File: src/rtl/uart_pkg.sv
// rtl/uart_pkg.sv - shared state type and parity-mode constants for the UART TX arbiter
package uart_pkg;

    typedef enum logic [2:0] {
        IDLE,
        START,
        DATA,
        PARITY,
        STOP
    } uart_tx_state_e;

    localparam logic PAR_MODE_EVEN = 1'b0;
    localparam logic PAR_MODE_ODD  = 1'b1;

endpackage

File: src/rtl/uart_baud_gen.sv
// rtl/uart_baud_gen.sv - bit-period counter 0..CLK_DIV-1, restarted by the frame start strobe
module uart_baud_gen #(
    parameter int CLK_DIV = 16
) (
    input  logic                       clk,
    input  logic                       rst,
    input  logic                       start,
    output logic [$clog2(CLK_DIV)-1:0] count,
    output logic                       bit_end
);

    localparam int CNT_W = $clog2(CLK_DIV);
    localparam logic [CNT_W-1:0] LAST = CNT_W'(CLK_DIV - 1);

    always_ff @(posedge clk) begin
        if (rst || start || (count == LAST)) begin
            count <= '0;
        end else begin
            count <= count + 1'b1;
        end
    end

    assign bit_end = (count == LAST);

endmodule

File: src/rtl/uart_tx_arbiter.sv
// rtl/uart_tx_arbiter.sv - round-robin arbiter that frames one requester byte at a time onto a UART TX line
module uart_tx_arbiter
    import uart_pkg::*;
#(
    parameter int NUM_REQ    = 4,
    parameter int DATA_WIDTH = 8,
    parameter int CLK_DIV    = 16,
    parameter int PARITY_EN  = 1,
    parameter int PARITY_ODD = 0,
    parameter int STOP_BITS  = 1
) (
    input  logic                          clk,
    input  logic                          rst,
    input  logic [NUM_REQ-1:0]            req_valid,
    input  logic [NUM_REQ*DATA_WIDTH-1:0] req_data,
    output logic [NUM_REQ-1:0]            req_ready,
    output logic                          tx,
    output logic                          busy,
    output logic [$clog2(NUM_REQ)-1:0]    grant_id,
    output logic                          frame_done
);

    localparam int ID_W  = $clog2(NUM_REQ);
    localparam int SUM_W = ID_W + 1;
    localparam int CNT_W = $clog2(CLK_DIV);
    localparam int IDX_W = $clog2(DATA_WIDTH + 1);
    localparam logic [IDX_W-1:0] LAST_DATA = IDX_W'(DATA_WIDTH - 1);
    localparam logic [IDX_W-1:0] LAST_STOP = IDX_W'(STOP_BITS - 1);
    localparam logic [CNT_W-1:0] PRE_END   = CNT_W'(CLK_DIV - 2);
    localparam logic [ID_W-1:0]  LAST_ID   = ID_W'(NUM_REQ - 1);
    localparam logic ODD_SEL = (PARITY_ODD != 0) ? PAR_MODE_ODD : PAR_MODE_EVEN;

    uart_tx_state_e         state;
    logic [ID_W-1:0]        rr_ptr;
    logic [DATA_WIDTH-1:0]  shreg;
    logic                   par_q;
    logic [IDX_W-1:0]       bit_idx;
    logic [CNT_W-1:0]       baud_cnt;
    logic                   bit_end;
    logic                   last_stop;
    logic                   window;
    logic                   found;
    logic                   accept;
    logic [ID_W-1:0]        winner;
    logic [DATA_WIDTH-1:0]  win_data;

    assign last_stop = (state == STOP) && (bit_idx == LAST_STOP);
    // Reset is folded into the window so no handshake is offered while rst is high.
    assign window    = !rst && ((state == IDLE) || (last_stop && bit_end));
    assign accept    = window && found;
    assign req_ready = accept ? (NUM_REQ'(1) << winner) : '0;

    always_comb begin
        logic [SUM_W-1:0] cand;
        cand   = '0;
        found  = 1'b0;
        winner = rr_ptr;
        for (int i = 0; i < NUM_REQ; i++) begin
            cand = {1'b0, rr_ptr} + SUM_W'(i);
            if (cand >= SUM_W'(NUM_REQ)) begin
                cand = cand - SUM_W'(NUM_REQ);
            end
            if (!found && req_valid[cand[ID_W-1:0]]) begin
                found  = 1'b1;
                winner = cand[ID_W-1:0];
            end
        end
    end

    always_comb begin
        win_data = '0;
        for (int i = 0; i < NUM_REQ; i++) begin
            if (winner == ID_W'(i)) begin
                win_data = req_data[i*DATA_WIDTH +: DATA_WIDTH];
            end
        end
    end

    uart_baud_gen #(
        .CLK_DIV (CLK_DIV)
    ) u_baud (
        .clk     (clk),
        .rst     (rst),
        .start   (accept),
        .count   (baud_cnt),
        .bit_end (bit_end)
    );

    always_ff @(posedge clk) begin
        if (rst) begin
            state      <= IDLE;
            tx         <= 1'b1;
            busy       <= 1'b0;
            grant_id   <= '0;
            frame_done <= 1'b0;
            rr_ptr     <= '0;
            shreg      <= '0;
            par_q      <= 1'b0;
            bit_idx    <= '0;
        end else begin
            // Registered pulse: armed one cycle early so it lands on the final stop cycle.
            frame_done <= last_stop && (baud_cnt == PRE_END);
            if (accept) begin
                state    <= START;
                tx       <= 1'b0;
                busy     <= 1'b1;
                grant_id <= winner;
                rr_ptr   <= (winner == LAST_ID) ? '0 : winner + 1'b1;
                shreg    <= win_data;
                par_q    <= (^win_data) ^ ODD_SEL;
                bit_idx  <= '0;
            end else if (bit_end) begin
                case (state)
                    START: begin
                        state   <= DATA;
                        tx      <= shreg[0];
                        shreg   <= shreg >> 1;
                        bit_idx <= '0;
                    end
                    DATA: begin
                        if (bit_idx == LAST_DATA) begin
                            bit_idx <= '0;
                            if (PARITY_EN != 0) begin
                                state <= PARITY;
                                tx    <= par_q;
                            end else begin
                                state <= STOP;
                                tx    <= 1'b1;
                            end
                        end else begin
                            tx      <= shreg[0];
                            shreg   <= shreg >> 1;
                            bit_idx <= bit_idx + 1'b1;
                        end
                    end
                    PARITY: begin
                        state   <= STOP;
                        tx      <= 1'b1;
                        bit_idx <= '0;
                    end
                    STOP: begin
                        if (last_stop) begin
                            state <= IDLE;
                            busy  <= 1'b0;
                            tx    <= 1'b1;
                        end else begin
                            bit_idx <= bit_idx + 1'b1;
                        end
                    end
                    default: begin
                        state <= IDLE;
                        tx    <= 1'b1;
                        busy  <= 1'b0;
                    end
                endcase
            end
        end
    end

endmodule

File: config.mk
export PLATFORM = asap7
export DESIGN_NAME = uart_tx_arbiter
export DESIGN_NICKNAME = d
export VERILOG_FILES = /design/src/rtl/uart_pkg.sv /design/src/rtl/uart_baud_gen.sv /design/src/rtl/uart_tx_arbiter.sv
export SDC_FILE = /design/constraint.sdc
export NUM_CORES = 1
export LEC_CHECK = 0
export CAP_MARGIN = 20
export CORE_UTILIZATION = 61
export CORNER = TC
export CTS_CLUSTER_SIZE = 28
export DETAILED_ROUTE_END_ITERATION = 6
export DONT_BUFFER_PORTS = 1
export PLACE_DENSITY = 0.81
export SYNTH_ARGS = -nofsm -noshare
export SYNTH_HDL_FRONTEND = slang
export SYNTH_HIERARCHICAL = 1
export SYNTH_MINIMUM_KEEP_SIZE = 0
export SYNTH_SLANG_ARGS = --single-unit
export TNS_END_PERCENT = 100
File: constraint.sdc
# times in ps, capacitances in fF
create_clock -name clk -period 1030 [get_ports clk]
set_clock_uncertainty 20 [all_clocks]
set_input_delay 154.5 -clock clk [delete_from_list [all_inputs] [get_ports clk]]
set_output_delay 154.5 -clock clk [all_outputs]
set_load 2 [all_outputs]
==> metrics.md, run 1 <==
| Metric | Value |
|---|---|
| Root Driver | `BUFx2` |
| Avg WL per Cell | `1.91 um` |
| DRT antenna net count | `0` |
| Clock transition at the registers of the reported paths | `46 ps` |
| Ys flop type | `DFFHQNx1` |
| Critical path class | `reg2out` |
| Asr flop ratio synth | `0%` |
| CTS Buf Count | `3` |
| Mapped cell area | `31.4 um2` |
| Largest net degree at the start of global routing | `26` |
| CP cell instances | `OR3x1 -> NOR2x1 -> AO21x1 -> AND5x1 -> AND3x1` |
| Fmax | `1.71 GHz` |
| Syn_nets | `302` |
| Diodes inserted | `0` |
| Core area | `50.0 um2` |
| Vias in the first global route | `2075` |
| Post-Route Setup TNS | `0 ps` |
| Max VDD drop | `0.749 mV` |
| Longest Clk Path Bufs | `2` |
| # port buffers | `0` |
| DRT M2 WL | `209 um` |
| Die W | `9.17 um` |
| Syn avg cell area | `0.119 um2` |
| Sequential standard cell area | `7.87 um2` |
| Util after Layout | `63.3%` |
| Global route overflow | `0` |
| Crit path buf inv count | `0` |
| Relative slew margins | `44.6%` |
| Via-to-Cell Ratio | `7.71` |
| Crit path max-delay family | `simple AND/OR/NAND/NOR gates` |
| Fill count | `280` |
| Setup violators final | `0` |
| Die height | `9.17 um` |
| Period minus WS final | `586 ps` |
| Final WL | `574 um` |
| CP Capture Type | `primary output` |
| Tot GR Track Use | `8.33%` |
| Final worst-path cycle share | `56.9%` |
| Area of the multi-input gates | `20.7 um2` |
| H-tree levels | `1` |
| Status | `completed` |
| Largest area contributor in the netlist | `DFFHQNx1` |
| Critical path's largest stage delay | `112 ps` |
| CP max-delay cell | `AND5x1` |
| Crit path launch type | `flop` |
| Worst slew pin tran | `177 ps` |
| Hold Buf Count CTS | `0` |
| Setup bufs post-CTS | `0` |
| Crit Path Max Fanout | `25` |
| Sequential fraction of the synthesis area | `25.1%` |
| Clock Latency Late Sink | `52 ps` |
| Highest routed metal layer | `M5` |
| Fraction of layout cells with a size suffix above 1 | `28.6%` |
| Clock net sink count | `27` |
| Post-synth top area share | `25.1%` |
| Core Rows | `26` |
| HPWL Detailed | `447 um` |
| Hold crit path type | `reg2reg` |
| IO Pins | `47` |
| Final hold violations | `0` |
| Pwr Density | `3020 nW/um2` |
| Synthesis Warnings | `33` |
| Drt drc | `0` |
| Yosys cell types | `32` |
| Post-layout nets | `287` |
| Largest cells by area after synthesis | `DFFHQNx1 25%, AO21x1 8.9%, OA211x2 7.4%` |
| Crit path required time | `856 ps` |
| Post-CTS sizing | `0` |
| Initial Util | `62.7%` |
| DRT iter0 DRCs | `57` |
| RSZ-0062 raised after global routing | `false` |
| WL M4 | `80 um` |
| Cells after Synth | `264` |
| FF+latch count, synth | `27` |
| Full die area | `84.1 um2` |
| Slew Limit Fails | `0` |
| First-pass GRT wire length | `937 um` |
| Vias | `2314` |
| TritonCTS clock tree | `built` |
| Max-cap violations | `0` |
| Routability Congestion | `0.559` |
| Leakage | `0.0253 uW` |
| WP data arrival | `411 ps` |
| First-pass detailed-route iteration total | `3` |
| Area delta synth->final | `1.02%` |
| M3 wire length | `262 um` |
## state kept, by name, summed over array words and instances (netlist names)
register,cells
grant_id,2
tx,1
shreg,8
par_q,1
bit_idx,4
frame_done,1
u_baud/count,4
busy,1
rr_ptr,2
state,3
## power by group
group          switching (uW)  total [uW]  internal (uW)
Sequential               2.95        38.2           35.2
Clock                    9.10        16.2           7.09
Combinational            20.7        41.2           20.5
## worst reg2reg max path, delay by kind of cell (launching register included)
| kind | cells | stage delay, ps |
|---|---|---|
| AND/OR/NAND/NOR | 4 | 211 |
| buffers and inverters | 1 | 77 |
| AO/OA/AOI/OAI | 3 | 118 |
| flip-flops | 1 | 84 |
## per-stage QoR
stage | cell area [um2] | instances | total power [uW] | setup slack [ps] | hold slack (ps)
6_report | 31.7 | 300 | 95.6 | 444 | 43.8
5_1_grt | 31.7 | 300 | 98.3 | 428 | 46.0
4_1_cts | 31.7 | 300 | 95.5 | 445 | 43.1
3_5_place_dp | 31.3 | 296 | 80.6 | 491 | 44.5
3_3_place_gp | 31.3 | 296 | 80.4 | 494 | 45.8
2_1_floorplan | 31.4 | 264 | 79.5 | 510 | 40.6
## layout make-up
cell class	count	area share (%)
tap	52	4.78
clock buffer	4	1.33
sequential	27	24.8
inverter	28	3.86
multi-input combinational	189	65.2
## layer usage
layer	GRT usage (%)	vias up
M2	19.0	1175
M1	-	913
M5	2.10	0
M7	0	-
M4	3.78	28
M6	0	0
M3	15.6	198
## cell usage after synthesis, drive strengths merged, types with 3 or more instances
cell type and instances:
OR2 4, XNOR2 9, NOR2 9, OR4 3, OA21 8, DFFHQN 27
BUF 20, INV 28, OAI21 3, AND2 19, AO21 33, OR3 8
AO32 11, NAND2 16, OA211 20, AO211 8, AND3 10, OR5 8
AOI21 8, AND4 4, AO22 3
## cells by family (layout without fill, tap and decap cells)
family | after synthesis | in the layout | share of synthesized area [%]
buffers and inverters | 48 | 32 | 9.06
XOR/XNOR | 10 | 10 | 5.34
flip-flops | 27 | 27 | 25.1
AND/OR/NAND/NOR | 83 | 83 | 24.6
AO/OA/AOI/OAI | 96 | 96 | 35.9
## path summary, 6_finish.rpt
kind | from | depth (start not counted) | end | slack, ps
worst max-delay path | u_baud/count[0]$_SDFF_PP0_ | 5 | req_ready[3] | 444
worst min-delay path | shreg[7]$_SDFFE_PP0P_ | 2 | shreg[7]$_SDFFE_PP0P_ | 44
worst max register to register | u_baud/count[0]$_SDFF_PP0_ | 8 | shreg[2]$_SDFFE_PP0P_ | 521
worst min register to register | shreg[7]$_SDFFE_PP0P_ | 2 | shreg[7]$_SDFFE_PP0P_ | 44
## layout by cell type (no fill, tap or decap)
| cell type | synthesis | final |
|---|---|---|
| OA21x2 | 8 | 8 |
| NAND2x1 | 16 | 16 |
| XOR2x2 | 1 | 1 |
| NAND3x1 | 1 | 1 |
| BUFx10 | 0 | 1 |
| NOR2x1 | 9 | 9 |
| DFFHQNx1 | 27 | 27 |
| OR2x2 | 4 | 4 |
| AND3x2 | 1 | 1 |
| OA211x2 | 20 | 20 |
| OR3x1 | 8 | 8 |
| AND2x2 | 19 | 19 |
| OAI21x1 | 3 | 3 |
| XNOR2x2 | 4 | 4 |
| INVx1 | 28 | 28 |
| AO21x2 | 1 | 1 |
| AOI21x1 | 8 | 8 |
| OR5x1 | 8 | 8 |
| OR4x1 | 3 | 3 |
| AO22x1 | 3 | 3 |
| AND3x1 | 9 | 9 |
| XNOR2x1 | 5 | 5 |
| AND5x1 | 1 | 1 |
| OA31x2 | 1 | 1 |
| AND4x1 | 4 | 4 |
| AOI211x1 | 1 | 1 |
| AO32x1 | 11 | 11 |
| BUFx2 | 15 | 3 |
| AO21x1 | 32 | 32 |
| AO211x2 | 8 | 8 |
Note: power is estimated with default switching activity, not from simulation.
==> run 2, diff against run 1 <==
==> constraint.sdc (replaced) <==
# times in ps, capacitances in fF
create_clock -name clk -period 600 [get_ports clk]
set_clock_uncertainty 20 [all_clocks]
set_input_delay 90 -clock clk [delete_from_list [all_inputs] [get_ports clk]]
set_output_delay 90 -clock clk [all_outputs]
set_load 2 [all_outputs]
==> run 2 against run 1 <==
Flip-flop and latch count stayed put. Critical path depth unchanged. Critical endpoint unchanged. Clock power increased by 140%. Routed wire length increased by 2.8%. Largest power group unchanged. Total power is 83% higher. Die area stayed put.
==> metrics.md, run 2 (synthesis gave the netlist of run 1 again) <==
| Metric | Value |
|---|---|
| First-pass GRT wire length | `942 um` |
| Relative slew margins | `52.8%` |
| TritonCTS clock tree | `built` |
| Top reg by flops | `shreg` |
| Crit path required time | `490 ps` |
| Vias | `2299` |
| Hold path start | `rst` |
| Slew Limit Fails | `0` |
| Leakage | `0.0259 uW` |
| WP data arrival | `383 ps` |
| Pwr Density | `5450 nW/um2` |
| Drt drc | `0` |
| Largest net degree at the start of global routing | `20` |
| Core Rows | `26` |
| Worst setup path start | `rr_ptr[1]$_SDFFE_PP0P_` |
| Worst flop-to-flop path endpoint | `par_q$_SDFFE_PP0P_` |
| # port buffers | `0` |
| Final WL | `590 um` |
| Via-to-Cell Ratio | `7.61` |
| Status | `completed` |
| Global route overflow | `0` |
| H-tree levels | `1` |
| Fill count | `267` |
| R2R cell count | `9` |
| Final worst-path cycle share | `82.2%` |
| Clock Latency Late Sink | `54 ps` |
| Period minus WS final | `493 ps` |
| Max-cap violations | `0` |
| Int Pwr | `118 uW` |
| Reg2reg start | `rr_ptr[1]$_SDFFE_PP0P_` |
| Avg WL per Cell | `1.95 um` |
| Register share of total power | `37.4%` |
| Core area | `50.0 um2` |
| Max VDD drop | `2.13 mV` |
| Clock transition at the registers of the reported paths | `50 ps` |
| Critical path class | `reg2out` |
| Tot GR Track Use | `8.48%` |
| CP Capture Type | `primary output` |
| Clock power frac | `22.3%` |
| IO Pins | `47` |
| Root Driver | `BUFx2` |
| DRT iter0 DRCs | `47` |
| Crit path to | `req_ready[3]` |
| Longest Clk Path Bufs | `2` |
| Diodes inserted | `0` |
| Die W | `9.17 um` |
| Clock net sink count | `27` |
| First-pass detailed-route iteration total | `2` |
| Internal reg-to-reg setup slack | `145 ps` |
| Setup violators final | `0` |
| Initial Util | `62.7%` |
| Sw Share | `32.8%` |
| Fraction of layout cells with a size suffix above 1 | `29.2%` |
| NetSw | `57.3 uW` |
| Crit Path Max Fanout | `19` |
| RSZ-0062 raised after global routing | `false` |
| Worst slew pin tran | `151 ps` |
| Vias in the first global route | `2168` |
| Crit path launch type | `flop` |
| Most frequent cells in the layout | `32 x AO21x1, 28 x INVx1, 27 x DFFHQNx1` |
| HPWL Detailed | `452 um` |
| Fmax | `2.03 GHz` |
| Full die area | `84.1 um2` |
| Leading cell type in the layout, fill and taps excluded | `AO21x1` |
| DRT antenna net count | `0` |
| Die height | `9.17 um` |
| Max reg flops | `8` |
| Util after Layout | `64.1%` |
| Post-Route Setup TNS | `0 ps` |
| Hold Worst Slack | `15.0 ps` |
| Combinational share of power | `40.3%` |
| Hold crit path type | `in2reg` |
| Post-layout nets | `289` |
| CTS Buf Count | `3` |
| Routability Congestion | `0.564` |
| Area delta synth->final | `2.28%` |
| Biggest regs | `shreg x8, bit_idx x4, u_baud/count x4` |
| Final hold violations | `0` |
[run 2: repair_timing]
item / 4_1_cts / 5_1_grt
setup buffers: 0 / 0
endpoints found under the hold margin: 2 / 0
resized for setup: 0 / 0
hold buffers: 1 / 0
[run 2: metrics by stage]
| step | worst slack [ps] | cells | cell area [um2] | total power (uW) |
|---|---|---|---|---|
| finish | 107 | 302 | 32.1 | 175 |
| CTS | 112 | 302 | 32.1 | 175 |
| global placement | 161 | 297 | 31.4 | 137 |
| global route | 96.6 | 302 | 32.1 | 180 |
| detailed placement | 156 | 297 | 31.4 | 138 |
| floorplan | 185 | 264 | 31.4 | 136 |
[run 2: critical path, cell delays in order (launching register included)]
cell and delay, ps:
DFFHQNx1 102, INVx1 32, AO32x1 41, AOI21x1 70, AND2x2 48, AND3x1 34
[run 2: worst min path at each step]
stage,cells past startpoint,endpoint,slack (ps)
floorplan,2,par_q$_SDFFE_PP0P_,41
global placement,2,par_q$_SDFFE_PP0P_,44
detailed placement,2,par_q$_SDFFE_PP0P_,44
CTS,2,rr_ptr[0]$_SDFFE_PP0P_,13
global route,2,rr_ptr[0]$_SDFFE_PP0P_,12
finish,2,rr_ptr[0]$_SDFFE_PP0P_,15
[run 2: final cells by class]
cell class / count / area (um2) / area share (%)
tap: 52 / 1.52 / 4.73
multi-input combinational: 189 / 20.7 / 64.4
sequential: 27 / 7.87 / 24.5
clock buffer: 4 / 0.656 / 2.04
inverter: 28 / 1.22 / 3.82
timing repair buffer: 2 / 0.160 / 0.500
[run 2: metal layers]
metal	track usage, %	wire [um]	vias to the layer above	part of all wire (%)
M1	-	-	917	-
M3	16.1	272	152	46
M4	4.02	69	28	12
M6	0	0	0	0
M7	0	0	-	0
M2	17.9	216	1202	37
M5	3.35	31	0	5.3
[run 2: power by group through the flow]
stage	Sequential, uW	Combinational [uW]	Clock [uW]
after floorplan	65.5	71.0	0
after detailed placement	67.9	69.9	0
after global routing	65.9	73.2	40.5
after CTS	65.4	70.3	39.4
after global placement	67.9	69.4	0
final	65.4	70.5	38.9
==> run 3, diff against run 2 <==
==> constraint.sdc (replaced) <==
# times in ps, capacitances in fF
create_clock -name clk -period 460 [get_ports clk]
set_clock_uncertainty 20 [all_clocks]
set_input_delay 69 -clock clk [delete_from_list [all_inputs] [get_ports clk]]
set_output_delay 69 -clock clk [all_outputs]
set_load 2 [all_outputs]
==> run 3 against run 2 <==
Worst setup slack got worse by 89 ps. Flip-flop and latch count unchanged. Via count rose by 3.5%. Clock power down 5.4%. Die area did not move. Utilization increased by 0.38 points. Sequential power rose by 29%.
==> metrics.md, run 3 (synthesis gave the netlist of run 1 again) <==
| Metric | Value |
|---|---|
| Leakage | `0.0261 uW` |
| Final worst-path cycle share | `96.2%` |
| DRT antenna net count | `0` |
| CP max-delay cell | `DFFHQNx1` |
| Biggest regs | `shreg x8, bit_idx x4, u_baud/count x4` |
| Clock Latency Late Sink | `52 ps` |
| Critical path class | `reg2out` |
| Longest Clk Path Bufs | `2` |
| Area delta synth->final | `2.88%` |
| TritonCTS clock tree | `built` |
| Hold crit path type | `in2reg` |
| Core area | `50.0 um2` |
| WL M4 | `81 um` |
| Root Driver | `BUFx2` |
| Max reg flops | `8` |
| Worst slew pin tran | `145 ps` |
| Internal reg-to-reg setup slack | `33 ps` |
| CTS Buf Count | `3` |
| Crit path launch type | `flop` |
| Reg2reg start | `u_baud/count[1]$_SDFF_PP0_` |
| Max VDD drop | `1.84 mV` |
| Routability Congestion | `0.554` |
| Fraction of layout cells with a size suffix above 1 | `30.6%` |
| Max-cap violations | `0` |
| Full die area | `84.1 um2` |
| Crit path buf inv count | `0` |
| Tot GR Track Use | `8.52%` |
| Crit Path Max Fanout | `11` |
| Die height | `9.17 um` |
| Hold path start | `rst` |
| H-tree levels | `1` |
| Final WL | `600 um` |
| Worst flop-to-flop path endpoint | `shreg[3]$_SDFFE_PP0P_` |
| M3 wire length | `275 um` |
| R2R cell count | `8` |
| Vias | `2379` |
| Clock net sink count | `27` |
| Core Rows | `26` |
| # port buffers | `0` |
| Clock transition at the registers of the reported paths | `44 ps` |
| Hold Buf Count CTS | `2` |
| First-pass detailed-route iteration total | `4` |
| First-pass GRT wire length | `953 um` |
| Largest net degree at the start of global routing | `20` |
| Slew Limit Fails | `0` |
| Crit path max-delay family | `simple AND/OR/NAND/NOR gates` |
| Via-to-Cell Ratio | `7.75` |
| Final hold violations | `0` |
| Relative slew margins | `54.7%` |
| Post-CTS sizing | `0` |
| Hold EP | `u_baud/count[3]$_SDFF_PP0_` |
| DRT M2 WL | `219 um` |
| Diodes inserted | `0` |
| Leading cell type in the layout, fill and taps excluded | `AO21x1` |
| RSZ-0062 raised after global routing | `false` |
| Global route overflow | `0` |
| Die W | `9.17 um` |
| Vias in the first global route | `2057` |
| Setup violators final | `0` |
| Post-Route Setup TNS | `0 ps` |
| Most frequent cells in the layout | `32 x AO21x1, 28 x INVx1, 27 x DFFHQNx1` |
| HPWL Detailed | `457 um` |
| Period minus WS final | `442 ps` |
| Top reg by flops | `shreg` |
| PnR Total Power | `217 uW` |
| Highest routed metal layer | `M5` |
| Crit path required time | `371 ps` |
| Avg WL per Cell | `1.95 um` |
| Setup bufs post-CTS | `0` |
| Critical path's largest stage delay | `82 ps` |
| Post-layout nets | `294` |
| Worst hold stages | `2` |
| Status | `completed` |
| CP cell instances | `OR3x1 -> NOR2x1 -> AO21x1 -> AND5x1 -> AND3x1` |
| IO Pins | `47` |
| DRT iter0 DRCs | `61` |
| Drt drc | `0` |
| WP data arrival | `353 ps` |
| Pwr Density | `6720 nW/um2` |
| CP Capture Type | `primary output` |
| Initial Util | `62.7%` |
| Fmax | `2.26 GHz` |
-- run 3: worst max path at each step --
stage               cells past startpoint                        from                    end
finish                                  5  u_baud/count[1]$_SDFF_PP0_           req_ready[2]
global route                            5  u_baud/count[1]$_SDFF_PP0_           req_ready[2]
CTS                                     5  u_baud/count[1]$_SDFF_PP0_           req_ready[0]
detailed placement                      8  u_baud/count[1]$_SDFF_PP0_  shreg[3]$_SDFFE_PP0P_
global placement                        8  u_baud/count[1]$_SDFF_PP0_  shreg[5]$_SDFFE_PP0P_
floorplan                              10                req_valid[0]     par_q$_SDFFE_PP0P_
-- run 3: layer usage --
layer / global-route usage (%) / vias to the layer above
M1: - / 927
M2: 19.7 / 1238
M3: 15.4 / 184
M4: 4.07 / 30
M5: 2.35 / 0
M6: 0 / 0
M7: 0 / -
-- run 3: final cells by class --
| class | instances | area (um2) |
|---|---|---|
| Clock buffer | 4 | 0.423 |
| Timing Repair Buffer | 7 | 0.583 |
| Sequential cell | 27 | 7.87 |
| Fill cell | 276 | 17.8 |
| Multi-Input combinational cell | 189 | 20.7 |
| Tap cell | 52 | 1.52 |
| Inverter | 28 | 1.22 |
-- run 3: power by group --
group	internal (uW)	switching [uW]	leakage, uW
sequential	78.8	5.27	0.00602
clock	15.9	20.9	0.000512
combinational	47.8	48.2	0.0195
total	143	74.4	0.0261
-- run 3: through the flow --
| step | utilization [%] | worst slack, ps | cells | hold WS (ps) | cell area (um2) |
|---|---|---|---|---|---|
| after global routing | 64.5 | 8.05 | 307 | 1.04 | 32.3 |
| after global placement | 63.4 | 45.9 | 301 | 42.8 | 31.7 |
| after detailed placement | 63.4 | 39.4 | 301 | 43.8 | 31.7 |
| after floorplan | - | 66.2 | 264 | 40.6 | 31.4 |
| after CTS | 64.5 | 18.5 | 307 | 1.60 | 32.3 |
| final | 64.5 | 17.7 | 307 | 1.85 | 32.3 |
